$ cat src/rtl/mul8_share_sched.sv
// -----------------------------------------------------------------------------
// mul8_share_sched
//
// Purpose:
//   Shares one W x W multiplier datapath (partial products + GPC compressor
//   tree, external to this block) among NREQ requesters. A round-robin arbiter
//   issues at most one operation per cycle, the issued operands are registered
//   towards the datapath, a LAT-deep tracker follows each operation through the
//   datapath, and the returning product is parked in a per-requester response
//   slot until that requester takes it.
//
// Ports:
//   clk_i        clock
//   rst_n_i      asynchronous active-low reset
//   req_valid_i  [NREQ]        requester i has operands
//   req_ready_o  [NREQ]        one-hot grant (or zero) this cycle
//   req_a_i      [NREQ*W]      operand A, requester i at [i*W +: W]
//   req_b_i      [NREQ*W]      operand B, same packing
//   dp_a_o       [W]           registered operand A to the datapath
//   dp_b_o       [W]           registered operand B to the datapath
//   dp_valid_o                 dp_a_o/dp_b_o carry a new operation
//   dp_p_i       [2W]          datapath product, LAT cycles after dp_valid_o
//   rsp_valid_o  [NREQ]        slot i holds a result
//   rsp_ready_i  [NREQ]        requester i takes its result
//   rsp_p_o      [NREQ*2W]     held product, slot i at [i*2W +: 2W]
//   busy_o                     any slot occupied or an issue on the datapath
//
// Slot FSM (one per requester):
//   state      | meaning
//   S_IDLE     | no operation outstanding, requester may be granted
//   S_INFLIGHT | operands issued, product still travelling through the datapath
//   S_HOLD     | product captured, rsp_valid_o high until the handshake
// -----------------------------------------------------------------------------
module mul8_share_sched #(
  parameter int NREQ = 4,
  parameter int W    = 8,
  parameter int LAT  = 2
) (
  input  logic                  clk_i,
  input  logic                  rst_n_i,
  input  logic [NREQ-1:0]       req_valid_i,
  output logic [NREQ-1:0]       req_ready_o,
  input  logic [NREQ*W-1:0]     req_a_i,
  input  logic [NREQ*W-1:0]     req_b_i,
  output logic [W-1:0]          dp_a_o,
  output logic [W-1:0]          dp_b_o,
  output logic                  dp_valid_o,
  input  logic [2*W-1:0]        dp_p_i,
  output logic [NREQ-1:0]       rsp_valid_o,
  input  logic [NREQ-1:0]       rsp_ready_i,
  output logic [NREQ*2*W-1:0]   rsp_p_o,
  output logic                  busy_o
);

  localparam int IDW = $clog2(NREQ);

  typedef enum logic [1:0] {
    S_IDLE     = 2'd0,
    S_INFLIGHT = 2'd1,
    S_HOLD     = 2'd2
  } slot_e;

  // slot state and registered response outputs
  slot_e            slot_q      [NREQ];
  logic [NREQ-1:0]  rsp_valid_q;
  logic [2*W-1:0]   rsp_p_q     [NREQ];

  // issue stage
  logic [IDW-1:0]   ptr_q;
  logic             dp_valid_q;
  logic [W-1:0]     dp_a_q;
  logic [W-1:0]     dp_b_q;
  logic [IDW-1:0]   dp_id_q;

  // in-flight tracker, fed from the issue register so its last stage lines up
  // with dp_p_i exactly LAT cycles after dp_valid_o
  logic             trk_vld_q   [LAT];
  logic [IDW-1:0]   trk_id_q    [LAT];

  logic [NREQ-1:0]  elig;
  logic             gnt_vld;
  logic [IDW-1:0]   gnt_id;
  logic [W-1:0]     gnt_a;
  logic [W-1:0]     gnt_b;
  logic [IDW-1:0]   ptr_d;
  logic             trk_out_vld;
  logic [IDW-1:0]   trk_out_id;

  // Eligibility looks only at the registered slot state, so a slot released
  // this cycle is not granted again until the next one.
  always_comb begin
    elig = '0;
    for (int i = 0; i < NREQ; i++) begin
      elig[i] = req_valid_i[i] && (slot_q[i] == S_IDLE);
    end
  end

  // Round-robin search starting at ptr_q. The index is kept one bit wider so
  // the wrap works for any NREQ, not just powers of two.
  always_comb begin
    logic [IDW:0] idx;
    gnt_vld = 1'b0;
    gnt_id  = '0;
    idx     = '0;
    for (int off = 0; off < NREQ; off++) begin
      idx = {1'b0, ptr_q} + (IDW+1)'(off);
      if (idx >= (IDW+1)'(NREQ)) begin
        idx = idx - (IDW+1)'(NREQ);
      end
      if (!gnt_vld && elig[idx[IDW-1:0]]) begin
        gnt_vld = 1'b1;
        gnt_id  = idx[IDW-1:0];
      end
    end
  end

  always_comb begin
    req_ready_o = '0;
    gnt_a       = '0;
    gnt_b       = '0;
    for (int i = 0; i < NREQ; i++) begin
      if (gnt_vld && (gnt_id == IDW'(i))) begin
        req_ready_o[i] = 1'b1;
        gnt_a          = req_a_i[i*W +: W];
        gnt_b          = req_b_i[i*W +: W];
      end
    end
  end

  assign ptr_d = (gnt_id == IDW'(NREQ-1)) ? '0 : gnt_id + 1'b1;

  // Issue register: operands hold their last value when nothing is granted.
  always_ff @(posedge clk_i or negedge rst_n_i) begin
    if (!rst_n_i) begin
      ptr_q      <= '0;
      dp_valid_q <= 1'b0;
      dp_a_q     <= '0;
      dp_b_q     <= '0;
      dp_id_q    <= '0;
    end else begin
      dp_valid_q <= gnt_vld;
      if (gnt_vld) begin
        ptr_q   <= ptr_d;
        dp_a_q  <= gnt_a;
        dp_b_q  <= gnt_b;
        dp_id_q <= gnt_id;
      end
    end
  end

  always_ff @(posedge clk_i or negedge rst_n_i) begin
    if (!rst_n_i) begin
      for (int i = 0; i < LAT; i++) begin
        trk_vld_q[i] <= 1'b0;
        trk_id_q[i]  <= '0;
      end
    end else begin
      trk_vld_q[0] <= dp_valid_q;
      trk_id_q[0]  <= dp_id_q;
      for (int i = 1; i < LAT; i++) begin
        trk_vld_q[i] <= trk_vld_q[i-1];
        trk_id_q[i]  <= trk_id_q[i-1];
      end
    end
  end

  assign trk_out_vld = trk_vld_q[LAT-1];
  assign trk_out_id  = trk_id_q[LAT-1];

  // Slot FSMs. Capture only ever hits an INFLIGHT slot because a slot is not
  // re-granted until it has gone back to IDLE.
  always_ff @(posedge clk_i or negedge rst_n_i) begin
    if (!rst_n_i) begin
      rsp_valid_q <= '0;
      for (int i = 0; i < NREQ; i++) begin
        slot_q[i]  <= S_IDLE;
        rsp_p_q[i] <= '0;
      end
    end else begin
      for (int i = 0; i < NREQ; i++) begin
        case (slot_q[i])
          S_IDLE: begin
            if (gnt_vld && (gnt_id == IDW'(i))) begin
              slot_q[i] <= S_INFLIGHT;
            end
          end
          S_INFLIGHT: begin
            if (trk_out_vld && (trk_out_id == IDW'(i))) begin
              slot_q[i]      <= S_HOLD;
              rsp_p_q[i]     <= dp_p_i;
              rsp_valid_q[i] <= 1'b1;
            end
          end
          S_HOLD: begin
            if (rsp_ready_i[i]) begin
              slot_q[i]      <= S_IDLE;
              rsp_valid_q[i] <= 1'b0;
            end
          end
          default: begin
            slot_q[i]      <= S_IDLE;
            rsp_valid_q[i] <= 1'b0;
          end
        endcase
      end
    end
  end

  assign dp_a_o      = dp_a_q;
  assign dp_b_o      = dp_b_q;
  assign dp_valid_o  = dp_valid_q;
  assign rsp_valid_o = rsp_valid_q;

  always_comb begin
    rsp_p_o = '0;
    for (int i = 0; i < NREQ; i++) begin
      rsp_p_o[i*2*W +: 2*W] = rsp_p_q[i];
    end
  end

  always_comb begin
    busy_o = dp_valid_q;
    for (int i = 0; i < NREQ; i++) begin
      if (slot_q[i] != S_IDLE) begin
        busy_o = 1'b1;
      end
    end
  end

`ifndef SYNTHESIS
  // A tracker hit on a slot that is not waiting for a product means the
  // datapath latency does not match LAT or the slot bookkeeping is broken.
  always @(posedge clk_i) begin
    if (rst_n_i && trk_out_vld) begin
      assert (slot_q[trk_out_id] == S_INFLIGHT)
        else $error("mul8_share_sched: product returned for slot %0d which is not in flight", trk_out_id);
    end
  end
`endif

endmodule

$ cat config.mk
export PLATFORM = ihp-sg13g2
export DESIGN_NAME = mul8_share_sched
export DESIGN_NICKNAME = d
export VERILOG_FILES = /design/src/rtl/mul8_share_sched.sv
export SDC_FILE = /design/constraint.sdc
export NUM_CORES = 1
export LEC_CHECK = 0
export BUFFER_PORTS_ARGS = -buffer_cell sg13g2_buf_2
export CAP_MARGIN = 20
export CORE_MARGIN = 30
export CORE_UTILIZATION = 55
export CTS_BUF_LIST = sg13g2_buf_4 sg13g2_buf_8
export DETAILED_ROUTE_END_ITERATION = 6
export PLACE_DENSITY = 0.89
export SLEW_MARGIN = 20
export SYNTH_ARGS = -nofsm -noshare
export SYNTH_HDL_FRONTEND = slang
export SYNTH_SLANG_ARGS = --single-unit
$ cat constraint.sdc
create_clock -name clk_i -period 2.3 [get_ports clk_i]
set_clock_uncertainty 0.2 [all_clocks]
set_input_delay 0.115 -clock clk_i [delete_from_list [all_inputs] [get_ports clk_i]]
set_output_delay 0.115 -clock clk_i [all_outputs]
set_load 0.02 [all_outputs]
# Word level (Yosys, flattened, before mapping)
# Index checks and enable logic that the tools add are counted.
# Widths: inputs -> output; s select.
# classes
add_sub_neg,8
n_lt_le_gt_ge,8
n_eq_ne,26
mux,65
bitwise,4
n_reduce_logical,40
# op_table
operator,count
$mux 8,8
$mux 2,21
$mux 1,24
$pmux 2 s3,4
$reduce_and 3->1,8
$eq 2x2->1 const B,8
$ne 2x2->1 const B,8
$logic_and 1x1->1,15
$eq 2x1->1 const B,6
$logic_not 2->1,6
$lt 2x3->1 const B,4
$pmux 1 s3,4
$ge 3x3->1 const B,3
$bmux 1 s2,4
$ne 2x1->1 const B,4
$reduce_and 2->1,4
$reduce_bool 2->1,4
$sub 2x1->2 const B,4
$add 2x2->3 const B,2
$not 1->1,4
$add 2x1->3 const B,1
$ge 2x3->1 const B,1
$logic_not 1->1,3
$add 2x1->2 const B,1
# totals
reg_bits,103
input_bits,90
output_inout_bits,90

# Depth between registers and ports, before layout
# Gate-level depths: netlist (run 1).
# depth
depth_word,20
ltp_mapped,7

# Worst setup path before layout (run 1)
# Ideal clock, no wire load.
# synth_path
path_type,register to register
from,register slot_q[6] (netlist name)
to,register dp_a_q[6] (netlist: dp_a_o[6])
arrival_time_ns,0.960
t_required_ns,1.972
slack_ns,1.013
stages_incl_launch_ff,8
period_less_slack_ns,1.287
cell_sequence,dfrbpq_1 nor2_2 a22oi_1 nor2_1 nor3_2 buf_8 a221oi_1 a22oi_1
# synth_between
elab_chain_len,20
elab_cells_between_ends,36
# synth_rtl
element,line,rtl
start: declaration,64,slot_e slot_q [NREQ];
start signal: indexed assignment,176,slot_q[i] <= S_IDLE;
start signal: indexed assignment,184,slot_q[i] <= S_INFLIGHT;
start signal: indexed assignment,189,slot_q[i] <= S_HOLD;
$logic_not 2->1 (*),94,elig[i] = req_valid_i[i] && (slot_q[i] == S_IDLE);
$logic_and 1x1->1 (*),94,
$bmux 1 s2,110,if (!gnt_vld && elig[idx[IDW-1:0]]) begin
$mux 1 (not written as such),110,
$mux 1,110,
$logic_not 1->1,110,
$logic_and 1x1->1,110,
$mux 1,110,
$logic_not 1->1,110,
$logic_and 1x1->1,110,
$mux 1,110,
$logic_not 1->1,110,
$logic_and 1x1->1,110,
$mux 2,110,
$logic_not 2->1,122,if (gnt_vld && (gnt_id == IDW'(i))) begin
$logic_and 1x1->1,122,
$mux 8 (4 in series),122,
end signal: assignment,144,dp_a_q <= gnt_a;
end: declaration,71,logic [W-1:0] dp_a_q;
# Every way passes the cells marked *; elsewhere a longest branch is shown, timed or not. The select of a mux whose other input is x is not followed.
# A chain may end at the register's enable or synchronous reset.

# Worst setup path after layout (run 1)
# layout_path
from,register slot_q[2] (netlist name)
to,register dp_b_q[6] (netlist: dp_b_o[6])
# layout_between
elab_chain_len,20
elab_cells_between_ends,36
# layout_rtl
element,line,rtl
$logic_not 2->1 (*),94,
$logic_and 1x1->1 (*),94,
$bmux 1 s2,110,
$mux 1 (not written as such),110,
$mux 1,110,
$logic_not 1->1,110,
$logic_and 1x1->1,110,
$mux 1,110,
$logic_not 1->1,110,
$logic_and 1x1->1,110,
$mux 1,110,
$logic_not 1->1,110,
$logic_and 1x1->1,110,
$mux 2,110,
$logic_not 2->1,122,
$logic_and 1x1->1,122,
$mux 8 (4 in series),122,
end signal: assignment,145,dp_b_q <= gnt_b;
end: declaration,72,logic [W-1:0] dp_b_q;
# Marked as above.

==> flow_summary.yaml, run 1 <==
status:
  result_of_the_run: "finished with violations"
  violations: "fanout limit"
critical_path:
  cp_slowest_cell: "dlygate4sd3_1"
  timing.critical_path.arrival_ps: 2230
  startpoint_type: "flop"
  path_common_cell: "a22oi_1"
  worst_path_largest_cell_delay_ps: 390
  worstPathMaxFanout: 6
  critPathCaptureType: "flop"
  ff2ff_path_depth: 11
  r2r_slack_ps: 90
  critPathRequiredTime_ps: 2320
  regToRegStartpoint: "slot_q[2]"
  crit_path_launch: "slot_q[2]"
  cp_cell_sequence: "nor2_2 -> a22oi_1 -> o21ai_1 -> a21oi_2 -> buf_8 -> buf_1 -> buf_1 -> a22oi_1 -> dlygate4sd3_1 -> a22oi_1 -> dlygate4sd3_1"
  terminus_of_the_critical_flop_to_flop_path: "dp_b_o[6]"
  crit_path_end: "dp_b_o[6]"
  setup.worst_path.class: "flop to flop"
floorplanning:
  placementRows: 31
  area_of_the_die_um2: 32500
  design.portCount: 180
  initial_cell_density_of_the_core_pct: 56.7
  fp.coreArea_um2: 14100
  chipHeight_um: 180
  die_w_um: 180
  tap_cells: 0
cells_and_area:
  fraction_of_layout_cells_with_a_size_suffix_above_1_pct: 32.7
  nNetsFinal: 744
  final_util_pct: 81.8
  fin_cells: 661
  area_added_between_synthesis_and_finish_pct: 44.3
  diodes: 0
  final_design_area_no_fill_um2: 11500
clock_network:
  cts_root_buf: "buf_4"
  tritoncts.num_buffers: 17
  clock_tree_from_tritoncts: "built"
  worst_skew_late_latency_ps: 340
  buffers_from_clock_root_to_sink_at_most: 2
  numClockSinks: 103
  clk_pin_slew_worst_paths_ps: 40
  htree_num_levels: 4
yosys:
  synth.yosys.warnings: 1
  synth_comb_area_leader: "multiplexers"
  post_synth_and_or_nand_nor_area_fraction_pct: 6.42
  sequential_element_share_of_the_synthesized_area_pct: 63.3
  synthesis.area_per_instance_um2: 22.9
  post_synth_mux_area_share_pct: 14.6
  post_synth_xor_area_fraction_pct: 0
  synth_compound_gate_area_share_pct: 11.4
  postSynthRegisterBits: 103
  ys_types: 25
  synth_area_um2: 7970
  post_synth_inst_count: 348
  synth_nets: 438
timing:
  pins_over_their_fanout_limit: 1
  pins_over_slew_limit: 0
  worst_slack_ps: 87.9
  maxClockFrequency_mhz: 452
  relSlewSlack_pct: 84.3
  finalCritPeriodShare_pct: 96.2
  final_period_minus_worst_setup_slack_ps: 2210
  finalSetupViolations: 0
  tightestPinTransition_ps: 394
  finalHoldViolations: 0
placement:
  dp.final_hpwl_um: 17200
  dpl_cell_area_um2: 9680
  placed_cells_incl_taps: 549
  dp_worst_setup_slack_ps: 692
  place_congestion: 0.615
  portBuffers: 179
drt:
  antenna_left: 0
  detailroute.wirelength.metal4_um: 1770
  routed-wl-metal3_um: 10500
  totalWireLength_um: 24400
  count_of_tritonroute_iterations_in_the_first_routing_pass: 5
  detailroute.via_count: 4313
  route.layer.metal2.wl_um: 12100
  dr.first_iter.drc_count: 408
  drc: 0
  avgViaCountPerCell: 6.52
  route.detailed.wl_per_inst_um: 37.0
power_and_ir_drop:
  static-leakage-power_nw: 279
  cellPowerDensity_nw_per_um2: 724
  irDropWorstVdd_uv: 12800
  totalPowerFinal_mw: 8.33
hold_path:
  holdCritPathClass: "flop to flop"
  holdCritStartpoint: "dp_id_q[0]"
job:
  max_cap_viol_count: 0
grt:
  grt_pass1_vias: 4235
  grt_start_max_net_pins: 17
  grt_antenna_before_repair: 0
  grtUsageTotal_pct: 9.70
  grt_first_pass_wirelength_um: 35200
  globalRoute.totalOverflow: 0
-- per-stage QoR --
stage	setup TNS, ps	hold WS, ps
floorplan	0	-16.4
CTS	0	6.47
global placement	0	-15.1
finish	0	12.7
global route	-3.63	16.5
detailed placement	0	-15.8
-- final cells by class --
| type | count | area [µm²] |
|---|---|---|
| Sequential cell | 103 | 5050 |
| Timing Repair Buffer | 302 | 3280 |
| Multi-Input combinational cell | 202 | 2590 |
| Fill cell | 452 | 2550 |
| Clock buffer | 17 | 392 |
| Inverter | 28 | 154 |
| Clock inverter | 9 | 49.0 |
-- worst max-delay path, delay by kind of cell (launching register included) --
| kind | cells | cell delay [ps] |
|---|---|---|
| AO/OA/AOI/OAI | 5 | 510 |
| buffers and inverters | 5 | 1030 |
| flip-flops | 1 | 220 |
| AND/OR/NAND/NOR | 1 | 130 |
-- where the power goes --
group          internal [mW]  switching, mW
logic                   1.68           1.63
clock network          0.537          0.451
registers               3.67          0.368
-- metal layers --
metal / global-route usage (%) / part of all wire [%]
Metal2: 24.5 / 50
Metal3: 14.9 / 43
Metal4: 0.441 / 7.2
Metal5: 0 / 0.15
-- worst min-delay path by stage --
stage / cells after the start / slack, ps / endpoint
2_1_floorplan: 0 / -20 / trk_out_id[0]
3_3_place_gp: 0 / -20 / trk_out_id[0]
3_5_place_dp: 0 / -20 / trk_out_id[0]
4_1_cts: 0 / 6 / trk_id_q[3]
5_1_grt: 0 / 20 / trk_id_q[2]
6_report: 0 / 10 / trk_id_q[2]
-- cells in the mapped netlist --
cell,n,area share (%)
a22oi_1,36,4.9
nor2b_1,3,0.34
and2_1,3,0.34
inv_1,27,1.8
nand2_1,12,1.1
mux2_1,64,15
o21ai_1,17,1.9
buf_4,3,0.55
buf_2,5,0.57
buf_8,3,0.89
nor2_1,10,0.91
buf_1,4,0.36
a21oi_2,2,0.36
nor3_1,5,0.57
and3_1,4,0.64
nand4_1,1,0.14
a21oi_1,10,1.1
or2_1,7,0.80
inv_2,1,0.091
dfrbpq_1,103,63
nor3_2,2,0.41
nand3_1,2,0.23
a221oi_1,17,3.1
nor2_2,5,0.68
nand2_2,2,0.27
-- cells in the final DEF (no fill, tap or decap), drive strengths merged --
cell / count
buf: 241
dfrbpq: 103
dlygate4sd3: 78
mux2: 64
inv: 37
a22oi: 36
o21ai: 17
a221oi: 17
nor2: 15
nand2: 14
a21oi: 12
or2: 7
nor3: 7
and3: 4
and2: 3
nor2b: 3
nand3: 2
nand4: 1
-- what timing repair did --
| item | in CTS | in global routing |
|---|---|---|
| hold buffers | 78 | 0 |
| gates resized for setup | 0 | 7 |
| setup buffers | 0 | 8 |
| endpoints found under the setup margin | 0 | 12 |
| hold endpoints to repair | 112 | 0 |
-- logic make-up after synthesis --
family | after synthesis
AO/OA/AOI/OAI | 82
buffers and inverters | 43
flip-flops | 103
multiplexers | 64
AND/OR/NAND/NOR | 56
-- registers in the layout, indices dropped and copies added (netlist names) --
name	flops
dp_id_q	2
ptr_q	2
trk_vld_q	1
trk_out_id	2
dp_b_o	8
rsp_valid_o	4
rsp_p_o	64
dp_a_o	8
trk_out_vld	1
dp_valid_o	1
trk_id_q	2
slot_q	8
(Power assumes the default switching activity.)
==> run 2, diff against run 1 <==
--- a/config.mk
+++ b/config.mk
@@ -7,7 +7,6 @@
 export LEC_CHECK = 0
 export BUFFER_PORTS_ARGS = -buffer_cell sg13g2_buf_2
 export CAP_MARGIN = 20
-export CORE_MARGIN = 30
 export CORE_UTILIZATION = 55
 export CTS_BUF_LIST = sg13g2_buf_4 sg13g2_buf_8
 export DETAILED_ROUTE_END_ITERATION = 6
==> run 2 against run 1 <==
  * The flow still finishes with violations (fanout limit)
  * Design area hardly changed
  * Count of clock-buffer cells in the layout stayed put
  * Via count is 1.2% lower
  * Clock power is 2% lower
  * Register-to-register slack worse by 80 ps
  * Non-clock buffer count is 4 higher
  * Combinational power is 2% lower
  * Setup slack worse by 80 ps
  * Highest routed layer unchanged
==> flow_summary.yaml, run 2 (synthesis results as in run 1) <==
timing:
  tightestPinTransition_ps: 274
  pins_over_slew_limit: 0
  relSlewSlack_pct: 89.1
  worst_slack_ps: 7.73
  fin_hold_ws_ps: 2.44
  maxClockFrequency_mhz: 436
  pins_over_their_fanout_limit: 1
  final_period_minus_worst_setup_slack_ps: 2290
  finalSetupViolations: 0
  finalHoldViolations: 0
  finalCritPeriodShare_pct: 99.7
power_and_ir_drop:
  static-leakage-power_nw: 283
  cellPowerDensity_nw_per_um2: 721
  irDropWorstVdd_uv: 8560
critical_path:
  startpoint_type: "flop"
  crit_path_end: "dp_a_o[5]"
  worstSetupPathDepth: 10
  worst_path_largest_cell_delay_ps: 410
  crit_path_launch: "slot_q[7]"
  worstPathMaxFanout: 8
  setup.worst_path.class: "flop to flop"
  cp_cell_sequence: "nor2_2 -> a22oi_1 -> o21ai_1 -> a21oi_2 -> buf_4 -> buf_4 -> a22oi_1 -> dlygate4sd3_1 -> a22oi_1 -> dlygate4sd3_1"
  delay_heaviest_family_cp: "buffers and inverters"
  regToRegStartpoint: "slot_q[7]"
  critPathCaptureType: "flop"
  ff2ff_path_depth: 10
  timing.critical_path.arrival_ps: 2310
  r2r_slack_ps: 8
  path_common_cell: "a22oi_1"
  crit_buf_inv: 4
  terminus_of_the_critical_flop_to_flop_path: "dp_a_o[5]"
  cp_slowest_cell: "dlygate4sd3_1"
  critPathRequiredTime_ps: 2320
clock_network:
  buffers_from_clock_root_to_sink_at_most: 2
  tritoncts.num_buffers: 17
  clock_tree_from_tritoncts: "built"
  htree_num_levels: 4
  cts_root_buf: "buf_4"
  worst_skew_late_latency_ps: 340
  clk_pin_slew_worst_paths_ps: 40
  numClockSinks: 103
drt:
  dr.first_iter.drc_count: 355
  detailroute.via_count: 4261
  route.detailed.wl_per_inst_um: 35.0
  avgViaCountPerCell: 6.41
  totalWireLength_um: 23300
  antenna_left: 0
  drc: 0
  count_of_tritonroute_iterations_in_the_first_routing_pass: 4
grt:
  grt_start_max_net_pins: 17
  globalRoute.totalOverflow: 0
  grt_antenna_before_repair: 0
  grt_pass1_vias: 4251
  grtUsageTotal_pct: 12.5
  grt_first_pass_wirelength_um: 33000
status:
  violations: "fanout limit"
  result_of_the_run: "finished with violations"
hold_path:
  holdCritPathClass: "flop to flop"
floorplanning:
  chipHeight_um: 155
  area_of_the_die_um2: 24200
  die_w_um: 155
  fp.coreArea_um2: 14100
  placementRows: 31
  initial_cell_density_of_the_core_pct: 56.7
  design.portCount: 180
  tap_cells: 0
cells_and_area:
  final_design_area_no_fill_um2: 11500
  layout.cells.most_common: "buf_2"
  fin_cells: 665
  fraction_of_layout_cells_with_a_size_suffix_above_1_pct: 32.6
  largest_reg_flops: 64
  diodes: 0
  layout.cells.most_common_list: "181 x buf_2, 100 x dfrbpq_1, 77 x dlygate4sd3_1"
  nNetsFinal: 748
  final_util_pct: 81.8
  area_added_between_synthesis_and_finish_pct: 44.2
placement:
  dpl_cell_area_um2: 9690
  placed_cells_incl_taps: 551
  dp_worst_setup_slack_ps: 688
  place_congestion: 0.609
  dp.final_hpwl_um: 15000
  portBuffers: 179
job:
  max_cap_viol_count: 0
-- run 2: cell count changes in the layout (fill, tap and decap cells not counted), sizes merged --
cell,before,now
dlygate4sd3,78,77
buf,241,246
-- run 2: metal layers --
metal / GRT usage [%] / vias up / part of all wire, % / wire length [µm]
Metal3: 17.5 / 279 / 40 / 9300
Metal4: 1.95 / 4 / 9.5 / 2220
Metal2: 32.5 / 2001 / 50 / 11800
Metal5: 0 / - / 0.069 / 16
Metal1: - / 1977 / - / -
-- run 2: worst min path at each step --
stage | startpoint | to | slack (ps) | cells past startpoint
after floorplan | trk_id_q[2] | trk_out_id[0] | -20 | 0
after global placement | trk_vld_q[1] | trk_out_vld | -20 | 0
after detailed placement | trk_id_q[2] | trk_out_id[0] | -10 | 0
after CTS | trk_id_q[3] | trk_out_id[1] | 3 | 0
after global routing | trk_id_q[3] | trk_out_id[1] | 10 | 0
final | dp_id_q[1] | trk_id_q[3] | 2 | 0
-- run 2: final cells by class --
cell class                 instances  area [µm²]
clock buffer                      17         392
clock inverter                     9        49.0
fill                             433        2560
inverter                          28         156
multi-input combinational        202        2590
sequential                       103        5050
timing repair buffer             306        3260
-- run 2: worst reg2reg max path, stage by stage, from the launching register on --
cell and delay (ps):
dfrbpq_1 210, nor2_2 120, a22oi_1 140, o21ai_1 160
a21oi_2 140, buf_4 130, buf_4 100, a22oi_1 90
dlygate4sd3_1 410, a22oi_1 80, dlygate4sd3_1 410
-- run 2: report_power, final --
group	total (mW)	internal, mW	switching [mW]
combinational	3.25	1.63	1.62
sequential	4.07	3.68	0.393
clock	0.971	0.537	0.434
total	8.29	5.84	2.45
-- run 2: per-stage QoR --
step / power [mW] / setup TNS (ps)
after detailed placement: 6.59 / 0
after global placement: 6.47 / 0
after CTS: 8.06 / 0
after floorplan: 5.57 / 0
final: 8.29 / 0
after global routing: 8.65 / -328
-- run 2: timing repair --
action	CTS	global route
setup buffers	0	11
endpoints found under the setup margin	0	8
hold endpoints to repair	107	0
hold buffers	77	0
gates resized for setup	0	10
==> run 3, diff against run 2 <==
--- a/config.mk
+++ b/config.mk
@@ -7,10 +7,11 @@
 export LEC_CHECK = 0
 export BUFFER_PORTS_ARGS = -buffer_cell sg13g2_buf_2
 export CAP_MARGIN = 20
-export CORE_UTILIZATION = 55
-export CTS_BUF_LIST = sg13g2_buf_4 sg13g2_buf_8
+export CORE_UTILIZATION = 54
+export CTS_BUF_LIST = sg13g2_buf_8 sg13g2_buf_16
 export DETAILED_ROUTE_END_ITERATION = 6
-export PLACE_DENSITY = 0.89
+export HOLD_SLACK_MARGIN = 0.03
+export PLACE_DENSITY = 0.88
 export SLEW_MARGIN = 20
 export SYNTH_ARGS = -nofsm -noshare
 export SYNTH_HDL_FRONTEND = slang
==> run 3 against run 2 <==
  * The run still ends with fanout limit unresolved
  * Combinational power barely moved
  * Sequential share of layout area fell by 1.1 points
  * Design area rose by 2.5%
  * Critical endpoint is now dp_b_o[6]
  * Largest cell class unchanged
  * Setup slack improved by 93 ps
  * First-iteration DRC count fell by 21%
  * Die area rose by 1.4%
==> flow_summary.yaml, run 3 (synthesis results as in run 1) <==
placement:
  portBuffers: 179
  dp.final_hpwl_um: 14900
  dpl_cell_area_um2: 9700
  place_congestion: 0.607
cells_and_area:
  diodes: 0
  final_design_area_no_fill_um2: 11800
  largest_reg_flops: 64
  area_added_between_synthesis_and_finish_pct: 47.9
  layout.cells.most_common_list: "184 x buf_2, 103 x dfrbpq_1, 76 x dlygate4sd3_1"
  layout.cells.most_common: "buf_2"
  fraction_of_layout_cells_with_a_size_suffix_above_1_pct: 32.3
  nNetsFinal: 743
grt:
  globalRoute.totalOverflow: 0
  grt_pass1_vias: 4202
  grt_antenna_before_repair: 0
  grt_first_pass_wirelength_um: 32800
  grtUsageTotal_pct: 12.2
  grt_start_max_net_pins: 17
hold_path:
  holdCritPathClass: "input pin to flop"
drt:
  count_of_tritonroute_iterations_in_the_first_routing_pass: 5
  totalWireLength_um: 22100
  route.detailed.wl_per_inst_um: 33.5
  avgViaCountPerCell: 6.36
  dr.first_iter.drc_count: 280
  detailroute.via_count: 4196
  antenna_left: 0
  drc: 0
timing:
  pins_over_their_fanout_limit: 1
  fin_hold_ws_ps: 86.3
  maxClockFrequency_mhz: 455
  finalHoldViolations: 0
  finalSetupViolations: 0
  pins_over_slew_limit: 0
  final_period_minus_worst_setup_slack_ps: 2200
  relSlewSlack_pct: 88.6
  tightestPinTransition_ps: 286
  finalCritPeriodShare_pct: 95.6
clock_network:
  worst_skew_late_latency_ps: 290
  buffers_from_clock_root_to_sink_at_most: 2
  clock_tree_from_tritoncts: "built"
  htree_num_levels: 4
  numClockSinks: 103
  cts_root_buf: "buf_8"
  clk_pin_slew_worst_paths_ps: 30
  tritoncts.num_buffers: 17
floorplanning:
  chipHeight_um: 157
  die_w_um: 157
  placementRows: 31
  area_of_the_die_um2: 24500
  initial_cell_density_of_the_core_pct: 56.3
  design.portCount: 180
  fp.coreArea_um2: 14200
  tap_cells: 0
power_and_ir_drop:
  irDropWorstVdd_uv: 29900
  totalPowerFinal_mw: 8.83
  static-leakage-power_nw: 279
  cellPowerDensity_nw_per_um2: 749
critical_path:
  critPathRequiredTime_ps: 2270
  setup.worst_path.class: "flop to flop"
  path_common_cell: "a22oi_1"
  cp_slowest_cell: "dlygate4sd3_1"
  cp_cell_sequence: "nor2_2 -> a22oi_1 -> o21ai_1 -> a21oi_2 -> buf_1 -> a22oi_1 -> dlygate4sd3_1 -> a22oi_1 -> dlygate4sd3_1"
  worst_path_largest_cell_delay_ps: 400
  timing.critical_path.arrival_ps: 2170
  critPathCaptureType: "flop"
  worstPathMaxFanout: 5
  startpoint_type: "flop"
status:
  violations: "fanout limit"
  result_of_the_run: "finished with violations"
job:
  max_cap_viol_count: 0
run 3: changes by cell type in the layout (fill, tap and decap cells not counted), sizes merged:
cell	previous run	this run
dlygate4sd3	77	76
buf	246	242
run 3: final cells by class:
cell class              instances  area (µm²)
flip-flops and latches        103        5050
repair buffers                301        3210
multi-input cells             202        2590
fillers                       425        2380
clock buffers                  17         749
inverters                      28         154
clock inverters                 9        49.0
run 3: worst max-delay path, delay by kind of cell (launching register included):
family	cells	cell delay, ps
flip-flops	1	220
buffers and inverters	3	950
AO/OA/AOI/OAI	5	580
AND/OR/NAND/NOR	1	130
run 3: repair_timing:
action	CTS	global route
endpoints found under the setup margin	0	13
resized for setup	0	4
setup buffers	0	6
endpoints found under the hold margin	100	0
hold buffers	76	0
run 3: layer usage:
| metal | track usage [%] | routed length [µm] | share of wire, % |
|---|---|---|---|
| Metal2 | 32.0 | 11400 | 51 |
| Metal3 | 17.9 | 9520 | 43 |
| Metal4 | 0.336 | 1170 | 5.3 |
| Metal5 | 0 | 37 | 0.17 |
run 3: through the flow:
step	worst slack (ps)	setup TNS [ps]	instances	util, %
4_1_cts	87.8	0	654	82.8
5_1_grt	-9.71	-14.3	660	83.2
3_5_place_dp	641	0	552	68.4
3_3_place_gp	784	0	552	68.4
2_1_floorplan	1010	0	348	-
6_report	101	0	660	83.2
run 3: where the power goes:
part	internal, mW	switching, mW	total (mW)
combinational	1.65	1.56	3.22
clock	1.05	0.521	1.57
sequential	3.68	0.366	4.04
run 3: worst paths after layout:
check                                 endpoint            from  slack [ps]  cells past startpoint
worst max-delay path                 dp_b_o[6]       slot_q[2]         100                      9
worst min-delay path                dp_id_q[1]  req_valid_i[3]          90                      4
worst max register to register       dp_b_o[6]       slot_q[2]         100                      9
worst min register to register      dp_id_q[0]      dp_id_q[0]         100                      2
max in group asynchronous           rsp_p_o[3]         rst_n_i         970                      5
min in group asynchronous       rsp_valid_o[2]         rst_n_i         240                      2
